## config.mk

```make
export PLATFORM = asap7
export DESIGN_NAME = uart_rx_core_flat
export DESIGN_NICKNAME = d
export VERILOG_FILES = /design/src/rtl/uart_rx_core_if.sv /design/src/rtl/uart_rx_core.sv /design/src/flat_wrapper.sv
export SDC_FILE = /design/constraint.sdc
export NUM_CORES = 1
export LEC_CHECK = 0
export BUFFER_PORTS_ARGS = -buffer_cell BUFx2_ASAP7_75t_R
export CORE_ASPECT_RATIO = 1.5
export CORE_MARGIN = 1
export CORE_UTILIZATION = 55
export CORNER = BC
export DETAILED_ROUTE_END_ITERATION = 16
export GPL_ROUTABILITY_DRIVEN = 0
export GPL_TIMING_DRIVEN = 0
export PLACE_DENSITY = 0.84
export SLEW_MARGIN = 10
export SYNTH_ARGS = -nofsm -noshare
export SYNTH_HDL_FRONTEND = slang
export SYNTH_SLANG_ARGS = --single-unit
```

## constraint.sdc

```tcl
# times in ps, capacitances in fF
create_clock -name clk -period 285 [get_ports clk]
set_input_delay 28.5 -clock clk [delete_from_list [all_inputs] [get_ports clk]]
set_output_delay 28.5 -clock clk [all_outputs]
set_load 5 [all_outputs]
```

## src/rtl/uart_rx_core_if.sv

```systemverilog
// Received-word handshake between the UART receiver (master) and its consumer (slave).
// out/parity_err/frame_err are meaningful only while out_valid is high.
interface uart_rx_core_if #(
   parameter int DATA_BITS = 8
);
   logic [DATA_BITS-1:0] out;
   logic                 out_valid;
   logic                 out_ready;
   logic                 parity_err;
   logic                 frame_err;

   modport master (
      output out, out_valid, parity_err, frame_err,
      input  out_ready
   );

   modport slave (
      input  out, out_valid, parity_err, frame_err,
      output out_ready
   );
endinterface

```

## src/rtl/uart_rx_core.sv

```systemverilog
// Mid-bit-sampling UART receiver; word valid 2+HALF+DIV*NB cycles after the start edge is captured.
// A frame completing while the held word is unaccepted is dropped and flagged by a one-cycle overrun pulse.
module uart_rx_core #(
   parameter int CLK_FREQ  = 125000000,
   parameter int BAUD      = 115200,
   parameter int DATA_BITS = 8,
   parameter int PARITY    = 0,
   parameter int STOP_BITS = 1
) (
   input  logic           clk,
   input  logic           rst,
   input  logic           rx_in,
   uart_rx_core_if.master m,
   output logic           overrun,
   output logic           busy
);
   localparam int DIV  = CLK_FREQ / BAUD;
   localparam int HALF = DIV / 2;
   localparam int CW   = $clog2(DIV);
   localparam int IW   = 4;

   typedef enum logic [2:0] {
      S_IDLE, S_START, S_DATA, S_PARITY, S_STOP, S_BREAK
   } state_t;

   state_t               state_q, state_d;
   logic                 sync1_q, rx_s_q;
   logic [CW-1:0]        cnt_q, cnt_d;
   logic [IW-1:0]        idx_q, idx_d;
   logic [DATA_BITS-1:0] shift_q, shift_d;
   logic [DATA_BITS-1:0] out_q, out_d;
   logic                 pe_q, pe_d;
   logic                 fe_q, fe_d;
   logic                 out_valid_q, out_valid_d;
   logic                 parity_err_q, parity_err_d;
   logic                 frame_err_q, frame_err_d;
   logic                 overrun_q, overrun_d;
   logic                 fe_now;
   logic                 at_half;
   logic                 at_div;

   assign at_half = (cnt_q == CW'(HALF - 1));
   assign at_div  = (cnt_q == CW'(DIV - 1));

   always_comb begin
      state_d      = state_q;
      cnt_d        = (state_q == S_IDLE) ? '0 : cnt_q + CW'(1);
      idx_d        = idx_q;
      shift_d      = shift_q;
      pe_d         = pe_q;
      fe_d         = fe_q;
      out_d        = out_q;
      out_valid_d  = out_valid_q & ~m.out_ready;
      parity_err_d = parity_err_q;
      frame_err_d  = frame_err_q;
      overrun_d    = 1'b0;
      fe_now       = fe_q | ~rx_s_q;

      case (state_q)
         S_IDLE: begin
            if (!rx_s_q) state_d = S_START;
         end
         S_START: begin
            if (at_half) begin
               cnt_d = '0;
               idx_d = '0;
               pe_d  = 1'b0;
               fe_d  = 1'b0;
               // A line already back high at mid-start-bit was only a glitch.
               state_d = rx_s_q ? S_IDLE : S_DATA;
            end
         end
         S_DATA: begin
            if (at_div) begin
               cnt_d   = '0;
               shift_d = {rx_s_q, shift_q[DATA_BITS-1:1]};
               if (idx_q == IW'(DATA_BITS - 1)) begin
                  idx_d   = '0;
                  state_d = (PARITY != 0) ? S_PARITY : S_STOP;
               end else begin
                  idx_d = idx_q + IW'(1);
               end
            end
         end
         S_PARITY: begin
            if (at_div) begin
               cnt_d   = '0;
               pe_d    = (PARITY == 1) ? ~(^shift_q ^ rx_s_q) : (^shift_q ^ rx_s_q);
               state_d = S_STOP;
            end
         end
         S_STOP: begin
            if (at_div) begin
               cnt_d = '0;
               fe_d  = fe_now;
               if (idx_q == IW'(STOP_BITS - 1)) begin
                  // A low last stop bit parks in BREAK so a held-low line reports once.
                  state_d = rx_s_q ? S_IDLE : S_BREAK;
                  if (!out_valid_q || m.out_ready) begin
                     out_d        = shift_q;
                     parity_err_d = pe_q;
                     frame_err_d  = fe_now;
                     out_valid_d  = 1'b1;
                  end else begin
                     overrun_d = 1'b1;
                  end
               end else begin
                  idx_d = idx_q + IW'(1);
               end
            end
         end
         S_BREAK: begin
            if (rx_s_q) state_d = S_IDLE;
         end
         default: state_d = S_IDLE;
      endcase
   end

   always_ff @(posedge clk) begin
      if (rst) begin
         sync1_q      <= 1'b1;
         rx_s_q       <= 1'b1;
         state_q      <= S_IDLE;
         cnt_q        <= '0;
         idx_q        <= '0;
         shift_q      <= '0;
         pe_q         <= 1'b0;
         fe_q         <= 1'b0;
         out_q        <= '0;
         out_valid_q  <= 1'b0;
         parity_err_q <= 1'b0;
         frame_err_q  <= 1'b0;
         overrun_q    <= 1'b0;
      end else begin
         sync1_q      <= rx_in;
         rx_s_q       <= sync1_q;
         state_q      <= state_d;
         cnt_q        <= cnt_d;
         idx_q        <= idx_d;
         shift_q      <= shift_d;
         pe_q         <= pe_d;
         fe_q         <= fe_d;
         out_q        <= out_d;
         out_valid_q  <= out_valid_d;
         parity_err_q <= parity_err_d;
         frame_err_q  <= frame_err_d;
         overrun_q    <= overrun_d;
      end
   end

   assign m.out        = out_q;
   assign m.out_valid  = out_valid_q;
   assign m.parity_err = parity_err_q;
   assign m.frame_err  = frame_err_q;
   assign overrun      = overrun_q;
   assign busy         = (state_q != S_IDLE);
endmodule
```

## src/flat_wrapper.sv

```systemverilog
// flat-port wrapper written by rule: the top's interface ports become plain ports
module uart_rx_core_flat 
#(
   parameter int CLK_FREQ  = 125000000,
   parameter int BAUD      = 115200,
   parameter int DATA_BITS = 8,
   parameter int PARITY    = 0,
   parameter int STOP_BITS = 1
)
  (clk, rst, rx_in, overrun, busy, m_out, m_out_valid, m_parity_err, m_frame_err, m_out_ready);
  uart_rx_core_if #(.DATA_BITS(DATA_BITS)) m_i ();
  input  logic clk;
  input  logic rst;
  input  logic rx_in;
  output logic overrun;
  output logic busy;
  output wire logic [$bits(m_i.out)-1:0] m_out;
  output wire logic [$bits(m_i.out_valid)-1:0] m_out_valid;
  output wire logic [$bits(m_i.parity_err)-1:0] m_parity_err;
  output wire logic [$bits(m_i.frame_err)-1:0] m_frame_err;
  input wire logic [$bits(m_i.out_ready)-1:0] m_out_ready;
  assign m_out = m_i.out;
  assign m_out_valid = m_i.out_valid;
  assign m_parity_err = m_i.parity_err;
  assign m_frame_err = m_i.frame_err;
  assign m_i.out_ready = m_out_ready;
  uart_rx_core #(.CLK_FREQ(CLK_FREQ), .BAUD(BAUD), .DATA_BITS(DATA_BITS), .PARITY(PARITY), .STOP_BITS(STOP_BITS)) u_core (.clk(clk), .rst(rst), .rx_in(rx_in), .m(m_i), .overrun(overrun), .busy(busy));
endmodule
```

==> results.cfg, run 1 <==
[clock_network]
worstSkewPairLatency_ps = 42
cts_tree = done
cts_buffer_depth = 2
path_clk_slew_ps = 30
clockRootBuffer = BUFx2_ASAP7_75t_R
tritoncts_num_sinks = 42
htreeDepth = 2
cts_made_buffers = 5

[logic_synthesis]
synth_async_sr_flop_share_pct = 0
seq_area_frac_synth_pct = 37.7
ys_seq_elements = 42
syn_area_per_cell_sq_um = 0.125
yosysWarningCount = 1
synth_top_cell_by_area = DFFHQNx1_ASAP7_75t_R
nets_in_the_synthesized_netlist = 263
synth.lib_cells_used.distinct = 30
synth_top_cells_by_area = DFFHQNx1_ASAP7_75t_R, NAND2x1_ASAP7_75t_R, OA211x2_ASAP7_75t_R
synth_cells = 259
mappedNetlistArea_sq_um = 32.5
primary_flip_flop_cell_chosen_by_synthesis_mapping = DFFHQNx1_ASAP7_75t_R
synth_top_area_share_pct = 37.7

[placement]
placedInstanceArea_sq_um = 35.6
preCtsSetupSlack_ps = 54.3
numPortBuffers = 16
dp_hpwl_microns = 410
numPlacedInstances = 343

[detailed_routing]
route.detailed.vias_per_inst = 6.31
drtIter0Drc = 37
remaining_drc_errors = 0
first_pass_iters = 2
route.vias.total = 2220
routed_wirelength_microns = 530
ant_nets = 0
drt-wirelength-per-cell_microns = 1.51

[final_layout]
layout.cells.most_common_list = DFFHQNx1_ASAP7_75t_R, INVx1_ASAP7_75t_R, NAND2x1_ASAP7_75t_R
multi_input_logic_area_sq_um = 17.4
n_fill_cell = 297
final_non_filler_cell_total = 352
area_growth_pct = 13.5
nNetsFinal = 287
antennaDiodeCount = 0
layout.area.seq_sq_um = 12.2
postLayoutCoreUtil_pct = 64.6
layout_cell_area_excl_fill_sq_um = 36.8
mostFrequentLayoutCell = DFFHQNx1_ASAP7_75t_R
final_layout_size_suffix_gt1_share_pct = 33.1

[min_path]
worst_hold_path_type = input pin to flop
min-delay-start = m_out_ready
hold_path_end = u_core.overrun
hold_path_depth = 3

[power]
vdd_ir_drop_max_mv = 3.41
p_leak_nw = 24.7
power_per_cell_area_mw_per_mm2 = 12000

[floorplan]
num_rows = 34
dieArea_sq_um = 94.4
die-width_microns = 8.27
starting_density_pct = 57.0
design.portCount = 17
fp.dieH_microns = 11.4
placeableCoreArea_sq_um = 57.0

[run_status]
run_status = completed

[sta]
slew_viol_final = 0
grt_setup_unrepaired = no
report.final.hold_viol_count = 0
timing.final.ws_setup_ps = 53.7
clock.fmax_mhz = 4320
setup_total_negative_slack_ps = 0
finalSetupViolations = 0
worst_slew_pin_slew_ps = 45.7
timing.slew.headroom_pct = 85.7
clock-skew-final_ps = 4.15
post-route-period-util_pct = 81.2
final.min_clock_period_ps = 231

[grt]
overflow = 0
first_pass_grt_wire_length_microns = 880
track_usage_pct = 7.08
grt_start_max_net_pins = 14
number_of_global_route_vias_before_repair = 2138

[worst_setup_path]
r2r-end = u_core.state_q[1]
data_arrival_time_at_the_worst_slack_endpoint_ps = 264
critPathKind = flop to flop
setup.reg_to_reg.worst_slack_ps = 54
rr_startpoint = u_core.cnt_q[5]
critical_path_required_ps = 318
critical_path.max_fanout = 7
timing.critical_path.from_type = flop
ff_to_ff_path_depth = 6
worst_setup_path_end_kind = flop

[flow_run]
timing.max_cap.violations = 0
==> repair_timing <==
item,CTS,global route
hold endpoints to repair,1,0
gates resized for setup,0,0
setup buffers,0,0
hold buffers,1,0
==> synthesized netlist by cell type (3+ instances only) <==
cell                  number
OA21x2_ASAP7_75t_R         6
OA211x2_ASAP7_75t_R       19
OR4x1_ASAP7_75t_R          7
OR3x1_ASAP7_75t_R         12
AO221x1_ASAP7_75t_R        3
AOI21x1_ASAP7_75t_R        3
AND3x1_ASAP7_75t_R         7
BUFx3_ASAP7_75t_R          5
NAND2x1_ASAP7_75t_R       31
OR5x1_ASAP7_75t_R          6
OAI21x1_ASAP7_75t_R        5
AO21x1_ASAP7_75t_R         7
AND2x2_ASAP7_75t_R         9
AND4x1_ASAP7_75t_R         6
INVx1_ASAP7_75t_R         37
NOR2x1_ASAP7_75t_R        18
XNOR2x2_ASAP7_75t_R       11
OR2x2_ASAP7_75t_R          4
DFFHQNx1_ASAP7_75t_R      42
BUFx2_ASAP7_75t_R          7
==> how the worst max path moves through the flow <==
stage / start / cells after the start / to / slack, ps
6_report: u_core.cnt_q[5] / 6 / u_core.state_q[1] / 54
5_1_grt: u_core.cnt_q[5] / 6 / u_core.state_q[1] / 48
4_1_cts: u_core.cnt_q[5] / 6 / u_core.state_q[1] / 54
3_5_place_dp: u_core.cnt_q[5] / 6 / u_core.state_q[1] / 54
3_3_place_gp: u_core.cnt_q[5] / 6 / u_core.state_q[1] / 55
2_1_floorplan: u_core.cnt_q[5] / 6 / u_core.state_q[1] / 65
==> flip-flops by register name (all words and copies together) (netlist names), 3 cells and up <==
name	flops
u_core.cnt_q	11
u_core.m.out	8
u_core.shift_q	8
u_core.idx_q	4
u_core.state_q	3
==> power breakdown <==
| group | switching [mW] | total, mW | internal (mW) |
|---|---|---|---|
| Sequential | 0.000784 | 0.223 | 0.222 |
| Clock | 0.0784 | 0.181 | 0.103 |
| Combinational | 0.0222 | 0.0372 | 0.0150 |
| Total | 0.101 | 0.441 | 0.340 |
==> cells by family (layout without fill, tap and decap cells) <==
group / after synthesis / count (layout) / share of synthesized area, %
compound gates: 51 / 51 / 18.3
buf+inv: 51 / 76 / 8.80
xor+xnor: 13 / 13 / 6.42
simple gates: 102 / 102 / 28.8
flops: 42 / 42 / 37.7
==> worst max-delay path: stages, from the launching register on <==
cell                  delay [ps]
DFFHQNx1_ASAP7_75t_R          56
INVx1_ASAP7_75t_R             18
OR5x1_ASAP7_75t_R             46
AOI22x1_ASAP7_75t_R           21
AND4x1_ASAP7_75t_R            36
AND5x1_ASAP7_75t_R            33
AO21x1_ASAP7_75t_R            12
==> stage by stage <==
step                      power [mW]  hold WS (ps)
after floorplan                0.263          30.4
after global placement         0.268          31.2
after detailed placement       0.269          30.9
after CTS                      0.441          4.82
after global routing           0.448          4.53
final                          0.441          5.17
==> cell type report <==
| cell class | instances | area share (%) |
|---|---|---|
| inverters | 37 | 4.39 |
| well taps | 68 | 5.38 |
| plain buffers | 14 | 3.36 |
| clock buffers | 8 | 3.13 |
| flip-flops and latches | 42 | 33.2 |
| multi-input cells | 166 | 47.1 |
| repair buffers | 17 | 3.36 |
==> metal layers <==
| layer | track usage, % | wire [microns] | up-vias |
|---|---|---|---|
| M5 | 2.16 | 10 | 0 |
| M2 | 12.3 | 184 | 1192 |
| M1 | - | - | 929 |
| M7 | 0 | 0 | - |
| M6 | 0 | 0 | 0 |
| M4 | 1.95 | 32 | 11 |
| M3 | 17.2 | 303 | 88 |
No activity file was read; power rests on OpenSTA's default activity.
==> inputs of run 2 (changes only) <==
--- a/config.mk
+++ b/config.mk
@@ -5,6 +5,7 @@
 export SDC_FILE = /design/constraint.sdc
 export NUM_CORES = 1
 export LEC_CHECK = 0
+export ABC_AREA = 1
 export BUFFER_PORTS_ARGS = -buffer_cell BUFx2_ASAP7_75t_R
 export CORE_ASPECT_RATIO = 1.5
 export CORE_MARGIN = 1
@@ -13,7 +14,7 @@
 export DETAILED_ROUTE_END_ITERATION = 16
 export GPL_ROUTABILITY_DRIVEN = 0
 export GPL_TIMING_DRIVEN = 0
-export PLACE_DENSITY = 0.84
+export PLACE_DENSITY = 0.87
 export SLEW_MARGIN = 10
 export SYNTH_ARGS = -nofsm -noshare
 export SYNTH_HDL_FRONTEND = slang
==> constraint.sdc (replaced) <==
# times in ps, capacitances in fF
create_clock -name clk -period 200 [get_ports clk]
set_input_delay 20 -clock clk [delete_from_list [all_inputs] [get_ports clk]]
set_output_delay 20 -clock clk [all_outputs]
set_load 5 [all_outputs]
==> run 2 against run 1 <==
Against the previous run: count of clock-buffer cells in the layout shrank 1; clock power grew 5%; wire length up 4.2%; clock skew fell by 0.48 ps; cell area rose by 15%; sequential share of layout area fell by 4.3 points; sequential cell count unchanged; largest cell class unchanged; largest power group unchanged.
==> results.cfg, run 2 <==
[clock_network]
path_clk_slew_ps = 30
cts_buffer_depth = 2
clockRootBuffer = BUFx2_ASAP7_75t_R
htreeDepth = 2
post_cts_resize_count = 0
worstSkewPairLatency_ps = 41
cts_made_buffers = 5
tritoncts_num_sinks = 42
cts_tree = done

[final_layout]
nNetsFinal = 332
layout.cells.most_common_list = INVx1_ASAP7_75t_R, DFFHQNx1_ASAP7_75t_R, NOR2x1_ASAP7_75t_R
n_fill_cell = 366
antennaDiodeCount = 0
multi_input_logic_area_sq_um = 21.5
largest_reg_flops = 11
final_non_filler_cell_total = 403
area_growth_pct = 11.2
regMostFlops = u_core.cnt_q
layout.area.seq_sq_um = 12.2
mostFrequentLayoutCell = INVx1_ASAP7_75t_R
final_layout_size_suffix_gt1_share_pct = 31.0

[floorplan]
starting_density_pct = 56.5
fp.dieH_microns = 12.2
die-width_microns = 8.79
placeableCoreArea_sq_um = 67.4
dieArea_sq_um = 107
num_rows = 37
design.portCount = 17

[worst_setup_path]
cp.buffers_inverters = 3
worst_stage_delay_on_the_critical_path_ps = 51
critPathKind = flop to flop
worst_setup_path_end_kind = flop
timing.critical_path.from_type = flop
critical_path_required_ps = 241
critical_path.top_delay_family = simple AND/OR/NAND/NOR gates
path_cells = INVx2 -> NAND2x2 -> NOR2x1 -> INVx3 -> NOR2x2 -> NAND2x2 -> BUFx6f -> NAND2x1 -> OA211x2
cpMaxStageDelayCell = DFFHQNx1_ASAP7_75t_R
data_arrival_time_at_the_worst_slack_endpoint_ps = 234
rr_startpoint = u_core.cnt_q[2]
setup.reg_to_reg.worst_slack_ps = 7
critical_path_origin = u_core.cnt_q[2]
critical_path.max_fanout = 10
critical_path.most_common_cell = NAND2x2_ASAP7_75t_R

[logic_synthesis]
synth_top_cells_by_area = DFFHQNx1_ASAP7_75t_R, NOR2x1_ASAP7_75t_R, AOI21x1_ASAP7_75t_R
primary_flip_flop_cell_chosen_by_synthesis_mapping = DFFHQNx1_ASAP7_75t_R
ys_seq_elements = 42
synth.lib_cells_used.distinct = 29
synth_async_sr_flop_share_pct = 0
syn_area_per_cell_sq_um = 0.126
mappedNetlistArea_sq_um = 38.1
ys_top_cells_by_count = INVx1_ASAP7_75t_R, DFFHQNx1_ASAP7_75t_R, NOR2x1_ASAP7_75t_R, NAND2x1_ASAP7_75t_R, AOI21x1_ASAP7_75t_R
synth_top_cell_by_area = DFFHQNx1_ASAP7_75t_R
synth_top_area_share_pct = 32.2
nets_in_the_synthesized_netlist = 307
seq_area_frac_synth_pct = 32.2
yosys.cell_count.top_type = INVx1_ASAP7_75t_R
synth_cells = 303
yosysWarningCount = 1

[grt]
first_pass_grt_wire_length_microns = 969
track_usage_pct = 6.93
number_of_global_route_vias_before_repair = 2313
overflow = 0
grt_start_max_net_pins = 14

[sta]
timing.final.ws_setup_ps = 6.57
worst_slew_pin_slew_ps = 70.3
finalSetupViolations = 0
setup_total_negative_slack_ps = 0
report.final.hold_viol_count = 0
clock-skew-final_ps = 3.67
timing.slew.headroom_pct = 78.0
clock.fmax_mhz = 5170
slew_viol_final = 0
post-route-period-util_pct = 96.7
grt_setup_unrepaired = no
final.min_clock_period_ps = 193

[detailed_routing]
first_pass_iters = 4
ant_nets = 0
m3WireLength_microns = 322
drt-wirelength-per-cell_microns = 1.37
route.layer.m2.wl_microns = 187
routed_wirelength_microns = 552
drtIter0Drc = 30
wl_m4_microns = 28
remaining_drc_errors = 0
route.detailed.vias_per_inst = 5.73
route.vias.total = 2309

[power]
totalPowerFinal_mw = 0.654
power_per_cell_area_mw_per_mm2 = 15500
p_leak_nw = 28.3
vdd_ir_drop_max_mv = 3.32

[placement]
numPlacedInstances = 392
dp_hpwl_microns = 442
numPortBuffers = 15
preCtsSetupSlack_ps = 6.52

[run_status]
run_status = completed

[flow_run]
timing.max_cap.violations = 0

[min_path]
worst_hold_path_type = input pin to flop
min-delay-start = rx_in
==> run 2: path summary, 6_finish.rpt <==
check	cells past startpoint	endpoint
worst min register to register	1	u_core.rx_s_q
worst max-delay path	9	u_core.shift_q[1]
worst max register to register	9	u_core.shift_q[1]
worst min-delay path	3	u_core.sync1_q
==> run 2: logic make-up (layout without fill, tap and decap cells) <==
family,count (synthesis),after routing,share of synthesized area (%)
AO/OA/AOI/OAI,68,68,20.1
XOR/XNOR,12,12,5.06
buffers and inverters,69,95,11.2
flip-flops,42,42,32.2
AND/OR/NAND/NOR,112,112,31.5
==> run 2: timing repair <==
item	in CTS	in global routing
endpoints found under the hold margin	2	0
hold buffers	2	0
setup buffers	0	1
endpoints found under the setup margin	0	1
==> run 2: per-layer routing <==
metal | vias to the layer above | global-route usage (%) | part of all wire [%]
M1 | 998 | - | -
M2 | 1235 | 12.5 | 34
M3 | 63 | 16.4 | 58
M4 | 13 | 1.96 | 5.1
M5 | 0 | 2.44 | 2.5
M6 | 0 | 0 | 0
M7 | - | 0 | 0
==> run 2: power breakdown <==
group          leakage (nW)  switching (mW)  internal [mW]  total [mW]
combinational          20.9          0.0972         0.0410       0.138
sequential             6.87         0.00211          0.324       0.326
clock                 0.571           0.111         0.0788       0.190
==> run 2: layout make-up <==
cell class	count	area share [%]
inverters	53	5.92
clock buffers	7	1.58
plain buffers	16	4.17
clock inverters	1	0.241
repair buffers	18	3.13
flip-flops and latches	42	28.9
multi-input cells	192	50.9
well taps	74	5.10
==> run 2: through the flow <==
step	hold WS [ps]	cell area (sq um)	utilization, %
2_1_floorplan	24.6	38.1	-
3_3_place_gp	30.9	41.3	61.3
3_5_place_dp	31.4	41.3	61.3
4_1_cts	0.920	42.2	62.6
5_1_grt	0.00699	42.3	62.8
6_report	2.48	42.3	62.8
==> run 2: tightest hold or removal path: stages <==
cell and delay [ps]:
BUFx2_ASAP7_75t_R 10, BUFx2_ASAP7_75t_R 12, OR2x2_ASAP7_75t_R 15
==> inputs of run 3 (changes only) <==
--- a/config.mk
+++ b/config.mk
@@ -15,6 +15,7 @@
 export GPL_ROUTABILITY_DRIVEN = 0
 export GPL_TIMING_DRIVEN = 0
 export PLACE_DENSITY = 0.87
+export RECOVER_POWER = 100
 export SLEW_MARGIN = 10
 export SYNTH_ARGS = -nofsm -noshare
 export SYNTH_HDL_FRONTEND = slang
==> run 3 against run 2 <==
Against the previous run: count of clock-buffer cells in the layout is the same; fmax down 0.21%; register-to-register slack hardly changed; cell area fell by 0.14%; core utilization decreased by 0.087 points; clock power hardly changed; hold slack worse by 0.11 ps; global-route usage unchanged; via count barely moved; critical path depth unchanged; critical endpoint unchanged.
==> results.cfg, run 3 (synthesis results as in run 2) <==
[run_status]
run_status = completed

[detailed_routing]
remaining_drc_errors = 0
route.layer.m2.wl_microns = 189
wl_m4_microns = 28
first_pass_iters = 3
routed_wirelength_microns = 554
route.vias.total = 2311
ant_nets = 0
route.detailed.vias_per_inst = 5.73
drtIter0Drc = 29
m3WireLength_microns = 322
drt-wirelength-per-cell_microns = 1.37

[final_layout]
regMostFlops = u_core.cnt_q
largest_reg_flops = 11
final_layout_size_suffix_gt1_share_pct = 30.7
antennaDiodeCount = 0
layout.cells.most_common_list = INVx1_ASAP7_75t_R, DFFHQNx1_ASAP7_75t_R, NOR2x1_ASAP7_75t_R
mostFrequentLayoutCell = INVx1_ASAP7_75t_R
area_growth_pct = 11.0
nNetsFinal = 332

[sta]
clock.fmax_mhz = 5160
finalSetupViolations = 0
clock-skew-final_ps = 3.91
final.min_clock_period_ps = 194
timing.slew.headroom_pct = 78.0
report.final.hold_viol_count = 0
grt_setup_unrepaired = no
slew_viol_final = 0
setup_total_negative_slack_ps = 0
post-route-period-util_pct = 96.9
worst_slew_pin_slew_ps = 70.4

[clock_network]
cts_tree = done
cts_made_buffers = 5
tritoncts_num_sinks = 42
htreeDepth = 2
clockRootBuffer = BUFx2_ASAP7_75t_R
path_clk_slew_ps = 31
post_cts_resize_count = 0
worstSkewPairLatency_ps = 42
cts_buffer_depth = 2

[power]
p_leak_nw = 28.3
vdd_ir_drop_max_mv = 3.35
power_per_cell_area_mw_per_mm2 = 15500
totalPowerFinal_mw = 0.655

[placement]
dp_hpwl_microns = 442
numPortBuffers = 15

[worst_setup_path]
setup.reg_to_reg.worst_slack_ps = 6
critPathKind = flop to flop
data_arrival_time_at_the_worst_slack_endpoint_ps = 235
path_cells = INVx2 -> NAND2x2 -> NOR2x1 -> INVx3 -> NOR2x2 -> NAND2x2 -> BUFx6f -> NAND2x1 -> OA211x2
cpMaxStageDelayCell = DFFHQNx1_ASAP7_75t_R
critical_path.most_common_cell = NAND2x2_ASAP7_75t_R
worst_setup_path_end_kind = flop
r2r-end = u_core.shift_q[1]
ff_to_ff_path_depth = 9
rr_startpoint = u_core.cnt_q[2]
timing.critical_path.from_type = flop
critical_path.max_fanout = 10
critical_path_required_ps = 241
worst_stage_delay_on_the_critical_path_ps = 51

[grt]
grt_start_max_net_pins = 14
track_usage_pct = 6.93
first_pass_grt_wire_length_microns = 969
number_of_global_route_vias_before_repair = 2313
overflow = 0

[min_path]
worst_hold_path_type = input pin to flop
hold_path_depth = 3
hold_path_end = u_core.sync1_q
min-delay-start = rx_in

[floorplan]
starting_density_pct = 56.5
die-width_microns = 8.79
fp.dieH_microns = 12.2
design.portCount = 17
num_rows = 37
dieArea_sq_um = 107
placeableCoreArea_sq_um = 67.4

[flow_run]
timing.max_cap.violations = 0
run 3: cell types whose count changed in the layout (fill, tap and decap cells not counted):
cell / change
NAND2x2_ASAP7_75t_R: -1
NAND2x1_ASAP7_75t_R: +1
run 3: timing repair:
item                                   in CTS  in global routing
setup endpoints to repair                   0                  1
hold buffers                                2                  0
endpoints found under the hold margin       2                  0
setup buffers                               0                  1
run 3: power breakdown:
| part | internal (mW) | total [mW] | switching [mW] | leakage (nW) |
|---|---|---|---|---|
| combinational | 0.0410 | 0.138 | 0.0971 | 20.8 |
| sequential | 0.324 | 0.326 | 0.00211 | 6.87 |
| clock | 0.0788 | 0.191 | 0.112 | 0.571 |
| total | 0.444 | 0.655 | 0.211 | 28.3 |
run 3: how the worst max path moves through the flow:
stage	from	end	slack, ps	depth (start not counted)
6_report	u_core.cnt_q[2]	u_core.shift_q[1]	6	9
5_1_grt	u_core.state_q[0]	u_core.idx_q[2]	0.7	9
2_1_floorplan	u_core.cnt_q[7]	u_core.shift_q[0]	17	8
3_3_place_gp	u_core.cnt_q[7]	u_core.shift_q[1]	6	8
3_5_place_dp	u_core.cnt_q[7]	u_core.shift_q[0]	7	8
4_1_cts	u_core.state_q[2]	u_core.idx_q[2]	8	9
run 3: worst max-delay path, delay by kind of cell (launching register included):
kind	cells	cell delay [ps]
flip-flops	1	51
buffers and inverters	3	47
AO/OA/AOI/OAI	1	25
AND/OR/NAND/NOR	5	65
run 3: routing by layer:
| metal | global-route usage (%) | up-vias | part of all wire (%) |
|---|---|---|---|
| M1 | - | 998 | - |
| M2 | 12.5 | 1236 | 34 |
| M3 | 16.4 | 63 | 58 |
| M4 | 1.96 | 14 | 5.1 |
| M5 | 2.44 | 0 | 2.5 |
| M6 | 0 | 0 | 0 |
| M7 | 0 | - | 0 |
run 3: area by class of cell:
cell class / count / area, sq um
clock inverter: 1 / 0.102
inverter: 53 / 2.51
timing repair buffer: 18 / 1.33
tap: 74 / 2.16
sequential: 42 / 12.2
buffer: 16 / 1.76
fill: 367 / 25.2
multi-input combinational: 192 / 21.5
clock buffer: 7 / 0.671
run 3: per-stage QoR:
| step | util (%) | area (sq um) | std cells | setup WS (ps) | hold slack [ps] |
|---|---|---|---|---|---|
| 2_1_floorplan | - | 38.1 | 303 | 16.9 | 24.6 |
| 3_3_place_gp | 61.3 | 41.3 | 392 | 6.30 | 30.9 |
| 3_5_place_dp | 61.3 | 41.3 | 392 | 6.52 | 31.4 |
| 4_1_cts | 62.6 | 42.2 | 402 | 8.11 | 0.920 |
| 5_1_grt | 62.7 | 42.3 | 403 | 0.685 | 0.00699 |
| 6_report | 62.7 | 42.3 | 403 | 6.16 | 2.37 |
